[config.mk]
export PLATFORM = ihp-sg13g2
export DESIGN_NAME = data_memory_param
export DESIGN_NICKNAME = d
export VERILOG_FILES = /design/src/rtl/data_memory_param.sv
export SDC_FILE = /design/constraint.sdc
export NUM_CORES = 1
export LEC_CHECK = 0
export ABC_CLOCK_PERIOD_IN_PS = 3300
export CAP_MARGIN = 10
export CELL_PAD_IN_SITES_DETAIL_PLACEMENT = 1
export CELL_PAD_IN_SITES_GLOBAL_PLACEMENT = 1
export CORE_AREA = 24 24 134 137
export CTS_CLUSTER_DIAMETER = 150
export CTS_CLUSTER_SIZE = 7
export DETAILED_ROUTE_END_ITERATION = 16
export DIE_AREA = 0 0 158 161
export DONT_BUFFER_PORTS = 1
export GPL_ROUTABILITY_DRIVEN = 0
export HOLD_SLACK_MARGIN = 0.12
export PLACE_DENSITY_LB_ADDON = 0.1
export SYNTH_ARGS = -nofsm -noshare
export SYNTH_HDL_FRONTEND = slang
export SYNTH_SLANG_ARGS = --single-unit
[constraint.sdc]
create_clock -name clk -period 3.3 [get_ports clk]
set_clock_uncertainty 0.15 [all_clocks]
set_input_delay 0.66 -clock clk [delete_from_list [all_inputs] [get_ports clk]]
set_output_delay 0.66 -clock clk [all_outputs]
set_load 0.01 [all_outputs]
[src/rtl/data_memory_param.sv]
// data_memory_param: DEPTH x DATA_W data memory with a hardware clear sequencer that fills every word with INIT_VAL after reset.
// Latency: reads are registered (R_data/R_valid one cycle after the request edge); writes commit at the request edge.
// Backpressure: none; requests arriving while busy=1 are silently dropped. Macro DMEM_BYPASS_EN selects write-first same-address collisions.
module data_memory_param #(
   parameter int                DATA_W   = 4,
   parameter int                ADDR_W   = 4,
   parameter int                DEPTH    = 16,
   parameter logic [DATA_W-1:0] INIT_VAL = '0
) (
   input  logic              clk,
   input  logic              reset,
   input  logic              D_rd,
   input  logic              D_wr,
   input  logic [ADDR_W-1:0] D_addr,
   input  logic [DATA_W-1:0] W_data,
   output logic [DATA_W-1:0] R_data,
   output logic              R_valid,
   output logic              busy
);

   // One extra bit so DEPTH == 2**ADDR_W is representable in the bound check.
   localparam logic [ADDR_W:0]   DEPTH_EXT = (ADDR_W + 1)'(DEPTH);
   localparam logic [ADDR_W-1:0] LAST_IDX  = ADDR_W'(DEPTH - 1);

   typedef enum logic {
      ST_CLEAR = 1'b0,
      ST_IDLE  = 1'b1
   } state_t;

   state_t            state;
   state_t            state_nxt;
   logic [ADDR_W-1:0] clr_idx;
   logic [ADDR_W-1:0] clr_idx_nxt;

   logic [DATA_W-1:0] mem [0:DEPTH-1];

   logic              addr_in_range;
   logic              mem_we;
   logic [ADDR_W-1:0] mem_waddr;
   logic [DATA_W-1:0] mem_wdata;
   logic              rd_accept;
   logic [DATA_W-1:0] rd_word;

   assign addr_in_range = ({1'b0, D_addr} < DEPTH_EXT);

   // State and clear-index registers; reset restarts the fill from word 0.
   always_ff @(posedge clk) begin
      if (reset) begin
         state   <= ST_CLEAR;
         clr_idx <= '0;
      end else begin
         state   <= state_nxt;
         clr_idx <= clr_idx_nxt;
      end
   end

   // Next-state logic and the single write-port mux shared by the clear fill and datapath writes.
   always_comb begin
      state_nxt   = state;
      clr_idx_nxt = clr_idx;
      mem_we      = 1'b0;
      mem_waddr   = clr_idx;
      mem_wdata   = INIT_VAL;
      rd_accept   = 1'b0;
      busy        = 1'b0;
      case (state)
         ST_CLEAR: begin
            busy   = 1'b1;
            mem_we = 1'b1;
            if (clr_idx == LAST_IDX) begin
               state_nxt   = ST_IDLE;
               clr_idx_nxt = '0;
            end else begin
               clr_idx_nxt = clr_idx + ADDR_W'(1);
            end
         end
         ST_IDLE: begin
            rd_accept = D_rd;
            // Out-of-range writes are dropped rather than aliased onto a real word.
            if (D_wr && addr_in_range) begin
               mem_we    = 1'b1;
               mem_waddr = D_addr;
               mem_wdata = W_data;
            end
         end
         default: begin
            state_nxt = ST_CLEAR;
         end
      endcase
   end

   // Memory array write; suppressed on a reset edge so reset never disturbs stored data.
   always_ff @(posedge clk) begin
      if (mem_we && !reset) begin
         mem[mem_waddr] <= mem_wdata;
      end
   end

   // Read-data selection: out-of-range reads return zero; same-address collision policy is build-selected.
   always_comb begin
      rd_word = '0;
      if (addr_in_range) begin
`ifdef DMEM_BYPASS_EN
         if (D_wr) begin
            rd_word = W_data;
         end else begin
            rd_word = mem[D_addr];
         end
`else
         rd_word = mem[D_addr];
`endif
      end
   end

   // Registered read port: R_valid pulses per accepted read, R_data holds between reads.
   always_ff @(posedge clk) begin
      if (reset) begin
         R_data  <= '0;
         R_valid <= 1'b0;
      end else begin
         R_valid <= rd_accept;
         if (rd_accept) begin
            R_data <= rd_word;
         end
      end
   end

endmodule

== Word-level counts from Yosys, hierarchy flattened ==
Memories as Yosys holds them, arrays and structs flattened. A register that Yosys moved wholly into a read port is not among the register bits.
Index checks and enable logic that the tools add are counted.

* Register bits after elaboration: 6
* Bits in writable memories: 64
* Input bits: 12
* Output and inout bits: 6
* Logic and storage cells: 22
* Memories kept: 1

* $add $sub $neg: 1
* Equality and inequality tests: 1
* Multiplexer cells: 13
* Bitwise gates (word level): 1
* Reductions and logical operators: 2

{| class="wikitable"
|+ Memory list
! memory !! depth !! width !! rd ports !! clocked after memory_dff !! wr ports !! RTL line !! text
|-
| mem || 16 || 4 || 1 || 1 || 1 || 35 || <nowiki>logic [DATA_W-1:0] mem [0:DEPTH-1];</nowiki>
|}

{| class="wikitable"
|+ Operators by type and width
! cell !! count
|-
| 4-bit two-way mux || 5
|-
| 1-bit two-way mux || 7
|-
| 4-bit by 1-bit adder with 4-bit output, second input constant || 1
|-
| 4-bit equality test, second input constant || 1
|-
| 1-bit case mux with 2 select lines || 1
|-
| 1-bit logical AND || 1
|-
| 1-bit zero test || 1
|-
| 1-bit NOT || 1
|}

== Depth between registers and ports, before layout ==
Gate-level depths: netlist of the first run.

* Word-level depth: 5
* Depth in mapped cells: 8
* Gate-level depth less buffers: 5

== Worst setup path before layout of the first run ==
Ideal clock, no wire load.

* Path type: input to register
* From: in D_addr[1]
* To: reg R_data[1] (read register of mem)
* Library setup time: 0.125 ns
* Arrival: 1.451 ns
* Required time: 3.025 ns
* Setup slack: 1.574 ns
* Stages on the path: 6
* Path buffers: 2
* Path through: buf_2 -> buf_1 -> mux2_1 -> mux4_1 -> nand2_1 -> nand3_1

{| class="wikitable"
|+ RTL lines
! element !! RTL line !! text
|-
| from (decl) || 14 || <nowiki>input logic [ADDR_W-1:0] D_addr,</nowiki>
|-
| to (decl) || 16 || <nowiki>output logic [DATA_W-1:0] R_data,</nowiki>
|}

== Final worst setup path of the first run ==
* From: in D_wr
* To: mem mem[12][0]

* Longest elaborated chain between the ends: 5
* Elaborated cells between the ends (all ways): 9
* Classes of those cells: 8 x mux; 1 x reduce/logical

{| class="wikitable"
|+ RTL lines
! element !! RTL line !! text
|-
| from (decl) || 13 || <nowiki>input logic D_wr,</nowiki>
|-
| 1-bit two-way mux || 80 || <nowiki>if (D_wr && addr_in_range) begin</nowiki>
|-
| 1-bit case mux with 2 select lines || 66 || <nowiki>case (state)</nowiki>
|-
| 1-bit logical AND || 94 || <nowiki>if (mem_we && !reset) begin</nowiki>
|-
| 1-bit two-way mux || 94 ||
|-
| 1-bit two-way mux (not written as such) || 95 || <nowiki>mem[mem_waddr] <= mem_wdata;</nowiki>
|-
| to (decl) || 35 ||
|}

Several ways; a longest one is shown, not always the timed one.

==> run_results.csv, run 1 <==
group,metric,value,unit
outcome,status,"finished, violations left",
outcome,violations,"max-fanout violations",
setup_path,rr_worst_depth,6,
detailed_routing,post_drt_wl_per_cell,31.33,µm
setup_path,cp.arrival,1.75,ns
floorplan,die_y,161,µm
finish,antenna_cells,0,
floorplan,die_w,158,µm
min_path,hp-class,"reg -> reg",
power,intPower,1.625,mW
clocking,clkSinkCount,74,
global_route,grt_pass1_vias,2514,
power,p_comb_share,3.2,%
min_path,min-delay-start,"mem[12][2]",
logic_synthesis,seq_area_frac_synth,53.84,%
setup_path,start_kind,"primary input",
setup_path,crit_path_start,"D_wr",
detailed_routing,vias,2266,
clocking,cts_hold_buffers,0,
finish,utilization,62.02,%
power,seqPwrFrac,64.3,%
logic_synthesis,yosys_register_bits,74,
power,power.leakage,297.5,nW
min_path,holdPathEnd,"mem[12][2]",
logic_synthesis,synthCells,290,
global_route,grt_antenna_before_repair,0,
finish,area_delta_synth_final,10.99,%
detailed_routing,drc_errors,0,
floorplan,tapCellCount,0,
setup_path,reg2reg_slack,1.71,ns
timing,fanout_violations,1,
clocking,cts_buffers,17,
power,peakVddDrop,4.654,mV
detailed_routing,ant_nets,0,
timing,finalMaxSlewViolations,0,
timing,slew_headroom,86.81,%
job,max_cap_violations,0,
clocking,postCtsSetupBuffers,0,
floorplan,start_util,55.88,%
floorplan,die_area,0.02544,mm²
timing,hold_violations,0,
global_route,grt_use_total,6.798,%
timing,rsz0062_at_grt,"false",
clocking,cts_resized,0,
finish,fill_cells,687,
timing,max_freq,595.7,MHz
logic_synthesis,yosysWarnings,1,
power,power.density,254.9,mW/mm²
setup_path,regToRegStartpoint,"state",
clocking,clkSlewWorstSetupHoldPaths,0.03,ns
detailed_routing,wl,11780,µm
timing,setup_violations,0,
floorplan,num_rows,29,
logic_synthesis,yosys.area.top_type_share,53.84,%
power,finalPower,1.905,mW
min_path,whs_path_depth,1,
logic_synthesis,postSynthAreaPerCell,23.22,µm²
timing,fin_crit_sh,50.87,%
setup_path,critPathKind,"in -> reg",
setup_path,critPathMaxFanout,8,
finish,final_layout_size_suffix_gt1_share,9.574,%
detailed_routing,dr.pass1.iters,4,
clocking,cts_tree,"built",
logic_synthesis,synth_area_leaders,"dfrbpq_1 54%, mux2_1 22%, mux4_1 4.5%",
logic_synthesis,synth.largest_area_cell,"dfrbpq_1",
placed_design,io_buffers,0,
global_route,grt_max_degree,35,
setup_path,worstPathRequired,3.37,ns
clocking,clockBufferDepth,2,
logic_synthesis,synth_cell_types,34,
global_route,grt_pass1_wl,18500,µm
floorplan,ios,18,
global_route,grt-ovfl-total,0,
timing,period_minus_slack,1.679,ns
detailed_routing,drt_iter0_markers,130,
timing,tns,0,ns
finish,final_common_cell,"mux2_1",
power,switchingPower,0.2801,mW
logic_synthesis,synth_area,0.006733,mm²
clocking,htreeDepth,4,
finish,final_cell_mix,"81 x mux2_1, 74 x dfrbpq_1, 74 x tiehi",
clocking,cts-root-buf,"buf_4",
finish,nets,384,
floorplan,core,0.01205,mm²
setup_path,r2r-end,"mem[12][0]",
setup_path,worst_setup_path_end_kind,"register",
power,power_frac_clock,32.5,%
power,switching_share,14.70,%
detailed_routing,routed_via_density,6.027,
placed_design,dp_hpwl,8537,µm
timing,tightest_slew,0.3306,ns
clocking,clk_latency,0.34,ns
worst max-delay path: stages:
cell	delay, ns
and2_2	0.11
buf_1	0.17
mux2_2	0.24
nand2b_2	0.17
nor2_2	0.19
mux2_1	0.21
kinds of logic (layout without fill, tap and decap cells):
family,count (synthesis),in the layout,synth area share [%]
multiplexers,90,90,26.65
AND/OR/NAND/NOR,84,84,12.10
flip-flops,74,74,53.84
buffers and inverters,23,36,4.500
AO/OA/AOI/OAI,15,15,2.155
XOR/XNOR,3,3,0.6467
other,1,74,0.1078
layout make-up:
class / instances / area (µm²) / share of cell area [%]
Tie cell: 74 / 537.1 / 7.186
Sequential cell: 74 / 3625 / 48.51
Clock buffer: 17 / 391.9 / 5.244
Timing Repair Buffer: 10 / 72.58 / 0.9711
Clock inverter: 6 / 32.66 / 0.4370
Inverter: 3 / 16.33 / 0.2185
Multi-Input combinational cell: 192 / 2798 / 37.44
power groups by stage:
stage | Combinational [mW] | Sequential [mW] | Clock (mW)
2_1_floorplan | 0.0634 | 1.24 | 0
3_3_place_gp | 0.0584 | 1.24 | 0
3_5_place_dp | 0.0592 | 1.24 | 0
4_1_cts | 0.0595 | 1.22 | 0.630
5_1_grt | 0.0669 | 1.22 | 0.669
6_report | 0.0611 | 1.22 | 0.619
layer usage:
layer   routed length (µm)  track usage (%)  vias up
Metal5                   0                0        -
Metal4                 157          0.05299        0
Metal3                5069            10.38       34
Metal2                6553            17.47     1050
Metal1                   -                -     1182
cells in the mapped netlist (all sizes together):
cell type	count
a22oi	2
and2	7
buf	20
inv	3
nor2	7
a221oi	1
tiehi	1
o21ai	8
nand3	12
nand2	18
nand4	4
xnor2	1
dfrbpq	74
mux4	8
nor3	4
a21oi	4
nand3b	4
mux2	82
or2	3
xor2	2
nor2b	6
nand2b	18
and4	1
registers in the layout, indices dropped and copies added, names as in the netlist:
signal	cells
state	1
R_valid	1
mem	64
clr_idx	4
R_data	4
worst max path at each step:
stage            endpoint  slack (ns)  depth (start not counted)
6_report       mem[12][0]        1.62                          6
5_1_grt        mem[12][1]        1.59                          6
4_1_cts        mem[12][0]        1.63                          6
3_5_place_dp   mem[12][0]        1.32                          6
3_3_place_gp   mem[12][2]        1.35                          6
2_1_floorplan   R_data[1]        1.57                          6
stage by stage:
stage | instance area (µm²) | hold slack, ns | setup WS [ns] | instances
floorplan | 7263 | 0.1467 | 1.574 | 363
global placement | 7049 | 0.1575 | 1.354 | 353
detailed placement | 7049 | 0.1610 | 1.317 | 353
CTS | 7474 | 0.1716 | 1.630 | 376
global route | 7474 | 0.1774 | 1.593 | 376
finish | 7474 | 0.1691 | 1.621 | 376
Note: power is estimated with default switching activity, not from simulation.
==> inputs of run 2 (changes only) <==
--- a/config.mk
+++ b/config.mk
@@ -5,15 +5,16 @@
 export SDC_FILE = /design/constraint.sdc
 export NUM_CORES = 1
 export LEC_CHECK = 0
-export ABC_CLOCK_PERIOD_IN_PS = 3300
+export ABC_AREA = 1
+export ABC_CLOCK_PERIOD_IN_PS = 1500
 export CAP_MARGIN = 10
 export CELL_PAD_IN_SITES_DETAIL_PLACEMENT = 1
 export CELL_PAD_IN_SITES_GLOBAL_PLACEMENT = 1
-export CORE_AREA = 24 24 134 137
+export CORE_AREA = 24 24 149 152
 export CTS_CLUSTER_DIAMETER = 150
 export CTS_CLUSTER_SIZE = 7
 export DETAILED_ROUTE_END_ITERATION = 16
-export DIE_AREA = 0 0 158 161
+export DIE_AREA = 0 0 173 176
 export DONT_BUFFER_PORTS = 1
 export GPL_ROUTABILITY_DRIVEN = 0
 export HOLD_SLACK_MARGIN = 0.12
==> constraint.sdc (replaced) <==
create_clock -name clk -period 1.5 [get_ports clk]
set_clock_uncertainty 0.15 [all_clocks]
set_input_delay 0.3 -clock clk [delete_from_list [all_inputs] [get_ports clk]]
set_output_delay 0.3 -clock clk [all_outputs]
set_load 0.01 [all_outputs]
==> run 2 against run 1 <==
Against the previous run: the flow still finishes with violations (max-fanout violations); die area up 20%; register-to-register slack worse by 1.6 ns; via count up 39%; sequential power rose by 120%; power increased by 120%; combinational power rose to 2.7 times the previous value; sequential share of layout area shrank 2.3 points; clock power is 120% higher; non-clock buffer count grew 25; synthesized cell count increased by 54%; critical path type is now reg -> reg; largest cell class unchanged; highest routed layer unchanged.
==> run_results.csv, run 2 <==
group,metric,value,unit
outcome,status,"finished, violations left",
outcome,violations,"max-fanout violations",
floorplan,num_rows,33,
finish,final_common_cell,"nand2_1",
clocking,clockBufferDepth,2,
setup_path,path_cells,"nand2_2 > buf_1 > o21ai_1 > nand2_1 > nor2_2 > nand2_2 > o21ai_1",
logic_synthesis,seq_area_frac_synth,54.46,%
detailed_routing,drt_iter0_markers,101,
finish,antenna_cells,0,
logic_synthesis,yosysWarnings,1,
timing,period_minus_slack,1.392,ns
logic_synthesis,synth_commonest_cells,"134 x nand2_1, 74 x dfrbpq_1, 73 x o21ai_1, 37 x nand3_1, 24 x inv_1",
detailed_routing,drc_errors,0,
clocking,cts-root-buf,"buf_4",
setup_path,cp.arrival,1.44,ns
power,power.leakage,461.1,nW
placed_design,dp_hpwl,9587,µm
setup_path,crit_path_top_delay_cell,"dfrbpq_2",
detailed_routing,wl,13240,µm
global_route,grt-ovfl-total,0,
global_route,grt_antenna_before_repair,0,
logic_synthesis,synth_area_leaders,"dfrbpq_1 54%, nand2_1 15%, o21ai_1 9.9%",
setup_path,critPathKind,"reg -> reg",
detailed_routing,ant_nets,0,
detailed_routing,wl_metal4,272,µm
finish,fill_cells,1078,
power,power.density,535.5,mW/mm²
setup_path,start_kind,"register",
setup_path,rr_worst_depth,7,
finish,regArea,0.003627,mm²
setup_path,crit_path_start,"state",
finish,final_layout_size_suffix_gt1_share,8.913,%
job,max_cap_violations,0,
timing,max_freq,718.1,MHz
finish,largest_register_ffs,64,
finish,regMostFlops,"mem",
detailed_routing,dr.pass1.iters,5,
setup_path,worstPathRequired,1.55,ns
clocking,cts_tree,"built",
timing,fin_crit_sh,92.83,%
logic_synthesis,synth.largest_area_cell,"dfrbpq_1",
min_path,hp-class,"in -> reg",
finish,nets,569,
finish,area_delta_synth_final,18.02,%
detailed_routing,routed_via_density,5.604,
logic_synthesis,synthCells,447,
logic_synthesis,yosys_register_bits,74,
finish,reg.largest.list,"mem: 64 flops, R_data: 4 flops, clr_idx: 4 flops",
floorplan,start_util,42.76,%
timing,hold_violations,0,
global_route,grt_use_total,6.076,%
detailed_routing,metal3_length,5890,µm
min_path,whs_path_depth,5,
setup_path,worst_setup_path_end_kind,"register",
power,finalPower,4.207,mW
setup_path,critPathMaxFanout,8,
floorplan,tapCellCount,0,
finish,multi_input_area,0.002749,mm²
floorplan,core,0.01557,mm²
setup_path,cp_num_buf_inv,1,
setup_path,max_stage_delay,0.21,ns
setup_path,regToRegStartpoint,"state",
clocking,clk_latency,0.33,ns
timing,whs,0.1274,ns
floorplan,die_y,176,µm
clocking,htreeDepth,4,
detailed_routing,wirelength_metal2,7078,µm
global_route,grt_pass1_wl,21020,µm
power,peakVddDrop,12.98,mV
timing,finalMaxSlewViolations,0,
timing,slew_headroom,90.03,%
placed_design,io_buffers,0,
detailed_routing,vias,3144,
global_route,grt_max_degree,33,
min_path,min-delay-start,"D_addr[1]",
floorplan,die_w,173,µm
floorplan,die_area,0.03045,mm²
setup_path,path_delay_family,"simple AND/OR/NAND/NOR gates",
logic_synthesis,ys.flop_type,"dfrbpq_1",
detailed_routing,post_drt_wl_per_cell,23.60,µm
floorplan,ios,18,
detailed_routing,dr.max_layer_used,"Metal4",
logic_synthesis,postSynthAreaPerCell,14.89,µm²
global_route,grt_pass1_vias,3330,
setup_path,reg2reg_slack,0.11,ns
logic_synthesis,yosysMostFrequentCell,"nand2_1",
logic_synthesis,synth_cell_types,16,
setup_path,cp_num_cells,7,
timing,tightest_slew,0.2501,ns
timing,setup_violations,0,
clocking,clkSinkCount,74,
logic_synthesis,synth_area,0.006657,mm²
clocking,cts_buffers,17,
logic_synthesis,yosys.area.top_type_share,54.46,%
timing,fanout_violations,1,
clocking,clkSlewWorstSetupHoldPaths,0.03,ns
finish,final_cell_mix,"134 x nand2_1, 74 x tiehi, 73 x dfrbpq_1, 73 x o21ai_1, 37 x nand3_1",
-- run 2: changes by cell type after synthesis, moves of 14 or more --
cell	change
o21ai_1	+65
inv_1	+21
nand2_1	+122
mux2_1	-81
nand3_1	+25
buf_1	+14
-- run 2: kinds of logic after synthesis --
logic type,Yosys count,share of synthesized area [%]
AO/OA/AOI/OAI,87,11.86
AND/OR/NAND/NOR,241,29.44
flip-flops,74,54.46
buffers and inverters,44,4.143
other,1,0.1090
-- run 2: area by class of cell --
cell class / count / share of cell area, %
sequential: 74 / 46.17
multi-input combinational: 328 / 34.99
tie: 74 / 6.836
clock buffer: 17 / 4.988
timing repair buffer: 35 / 4.665
inverter: 27 / 1.940
clock inverter: 6 / 0.4157
-- run 2: repair_timing --
action                                  in CTS  in global routing
endpoints found under the hold margin       14                  1
hold buffers                                 9                  1
gates resized for setup                      0                  1
setup buffers                                0                  2
endpoints found under the setup margin       0                 45
-- run 2: final timing paths --
| check | end |
|---|---|
| hold / removal | R_data[1] |
| setup reg to reg | mem[3][1] |
| hold reg to reg | mem[11][1] |
| setup / recovery | mem[3][1] |
-- run 2: where the power goes --
part           switching (mW)  internal [mW]
clock network           0.535          0.815
logic                   0.109         0.0579
registers             0.00623           2.68
total                   0.650           3.56
-- run 2: metrics by stage --
step           setup WS (ns)  instance area (µm²)    TNS, ns  util (%)  instances
2_1_floorplan         0.1978                 7187          0         -        520
3_3_place_gp         0.08807                 7252          0     46.59        526
3_5_place_dp         0.03804                 7252          0     46.59        526
4_1_cts              0.05839                 7824          0     50.26        558
5_1_grt            -0.004086                 7856  -0.004086     50.47        561
6_report              0.1075                 7856          0     50.47        561
-- run 2: layer usage --
metal   track usage [%]  vias up
Metal1                -     1654
Metal2            15.23     1448
Metal3            9.712       42
Metal4                0        0
Metal5                0        -
-- run 2: worst min-delay path, delay by kind of cell --
kind | cells | cell delay [ns]
and+or+nand+nor | 5 | 0.24
==> inputs of run 3 (changes only) <==
--- a/config.mk
+++ b/config.mk
@@ -18,7 +18,7 @@
 export DONT_BUFFER_PORTS = 1
 export GPL_ROUTABILITY_DRIVEN = 0
 export HOLD_SLACK_MARGIN = 0.12
-export PLACE_DENSITY_LB_ADDON = 0.1
+export PLACE_DENSITY = 0.79
 export SYNTH_ARGS = -nofsm -noshare
 export SYNTH_HDL_FRONTEND = slang
 export SYNTH_SLANG_ARGS = --single-unit
==> run 3 against run 2 <==
Against the previous run: hold slack improved by 0.011 ns; flip-flop and latch count unchanged; worst setup slack improved by 0.010 ns; the flow still finishes with violations (max-fanout violations); critical path type unchanged; global-route usage about the same; largest cell class unchanged; critical path depth unchanged; clock power about the same.
==> run_results.csv, run 3 (same netlist as run 2, synthesis figures left out) <==
group,metric,value,unit
timing,rsz0062_at_grt,"false",
finish,largest_register_ffs,64,
detailed_routing,wirelength_metal2,7485,µm
finish,reg.largest.list,"mem: 64 flops, R_data: 4 flops, clr_idx: 4 flops",
power,power.leakage,462.1,nW
setup_path,critPathKind,"reg -> reg",
setup_path,worst_setup_path_end_kind,"register",
floorplan,die_w,173,µm
detailed_routing,wl,13310,µm
setup_path,worstPathRequired,1.54,ns
floorplan,tapCellCount,0,
power,power.density,544.0,mW/mm²
timing,setup_violations,0,
floorplan,start_util,42.76,%
power,seqPwrFrac,63.6,%
detailed_routing,drc_errors,0,
finish,fill_cells,1098,
timing,slew_headroom,89.88,%
floorplan,core,0.01557,mm²
clocking,clkSlewWorstSetupHoldPaths,0.03,ns
outcome,violations,"max-fanout violations",
finish,final_layout_size_suffix_gt1_share,8.664,%
timing,whs,0.1389,ns
setup_path,path_cells,"nand2_2 > buf_1 > o21ai_1 > inv_2 > nor2_2 > nand2_2 > o21ai_1",
clocking,cts_resized,0,
floorplan,die_area,0.03045,mm²
detailed_routing,wl_metal4,259,µm
timing,fanout_violations,1,
timing,tns,0,ns
placed_design,io_buffers,0,
min_path,hp-class,"reg -> reg",
setup_path,start_kind,"register",
global_route,grt_use_total,6.108,%
global_route,grt_antenna_before_repair,0,
detailed_routing,vias,3130,
power,intPower,3.555,mW
clocking,cts_buffers,17,
finish,antenna_cells,0,
setup_path,cp_num_buf_inv,2,
power,switching_share,15.95,%
detailed_routing,dr.pass1.iters,4,
setup_path,path_delay_family,"simple AND/OR/NAND/NOR gates",
timing,fin_crit_sh,92.16,%
detailed_routing,metal3_length,5565,µm
detailed_routing,ant_nets,0,
global_route,grt_max_degree,33,
global_route,grt_pass1_vias,3302,
detailed_routing,drt_iter0_markers,114,
finish,final_common_cell,"nand2_1",
placed_design,dp_hpwl,9920,µm
setup_path,max_stage_delay,0.19,ns
job,max_cap_violations,0,
timing,hold_violations,0,
floorplan,num_rows,33,
timing,finalMaxSlewViolations,0,
clocking,clkSinkCount,74,
timing,period_minus_slack,1.382,ns
power,p_comb_share,4.0,%
clocking,clockBufferDepth,2,
finish,utilization,49.94,%
global_route,grt_pass1_wl,21440,µm
detailed_routing,routed_via_density,5.650,
finish,nets,562,
power,switchingPower,0.6745,mW
detailed_routing,dr.max_layer_used,"Metal4",
clocking,cts_tree,"built",
outcome,status,"finished, violations left",
clocking,clk_latency,0.34,ns
setup_path,critPathMaxFanout,8,
setup_path,crit_path_top_delay_cell,"dfrbpq_1",
floorplan,ios,18,
power,peakVddDrop,9.788,mV
clocking,cts-root-buf,"buf_4",
clocking,postCtsSetupBuffers,0,
global_route,grt-ovfl-total,0,
clocking,htreeDepth,4,
finish,regMostFlops,"mem",
timing,max_freq,723.3,MHz
power,power_frac_clock,32.5,%
floorplan,die_y,176,µm
finish,final_cell_mix,"134 x nand2_1, 74 x dfrbpq_1, 74 x tiehi",
detailed_routing,post_drt_wl_per_cell,24.03,µm
timing,tightest_slew,0.2537,ns
finish,area_delta_synth_final,16.79,%
setup_path,cp.arrival,1.42,ns
[run 3: worst register-to-register path, stage by stage (launching register included)]
cell      delay [ns]
dfrbpq_1        0.19
nand2_2         0.11
buf_1           0.11
o21ai_1         0.16
inv_2           0.07
nor2_2          0.15
nand2_2         0.17
o21ai_1         0.14
[run 3: timing repair]
item                                   in CTS  in global routing
setup endpoints to repair                   0                  0
endpoints found under the hold margin      13                  0
hold buffers                                7                  0
[run 3: cell type report]
| class | instances | area (µm²) | share of cell area (%) |
|---|---|---|---|
| Sequential cell | 74 | 3625 | 46.63 |
| Multi-Input combinational cell | 328 | 2749 | 35.36 |
| Tie cell | 74 | 537.1 | 6.908 |
| Clock buffer | 17 | 391.9 | 5.041 |
| Timing Repair Buffer | 28 | 286.7 | 3.687 |
| Inverter | 27 | 152.4 | 1.960 |
| Clock inverter | 6 | 32.66 | 0.4201 |
[run 3: final timing paths]
kind                            startpoint    endpoint  slack [ns]  cells after the start
worst max-delay path                 state   mem[9][3]        0.12                      7
worst max register to register       state   mem[9][3]        0.12                      7
worst min-delay path            mem[14][2]  mem[14][2]        0.14                      2
worst min register to register  mem[14][2]  mem[14][2]        0.14                      2
[run 3: layer usage]
metal	GRT usage (%)	vias up
Metal5	0	-
Metal3	9.286	45
Metal4	0	0
Metal2	15.93	1438
Metal1	-	1647
[run 3: metrics by stage]
step           cell area, µm²  setup WS (ns)  std cells  total power [mW]
2_1_floorplan            7187         0.1978        520             2.836
3_3_place_gp             7236        0.09589        524             2.860
3_5_place_dp             7236        0.03219        524             2.863
4_1_cts                  7775         0.1134        554             4.255
5_1_grt                  7775       0.001543        554             4.355
6_report                 7775         0.1175        554             4.230
[run 3: power groups by stage]
stage          sequential (mW)  clock (mW)  combinational (mW)
5_1_grt                   2.69        1.48               0.187
3_3_place_gp              2.72           0               0.142
6_report                  2.69        1.37               0.167
2_1_floorplan             2.72           0               0.120
4_1_cts                   2.69        1.40               0.162
3_5_place_dp              2.72           0               0.146
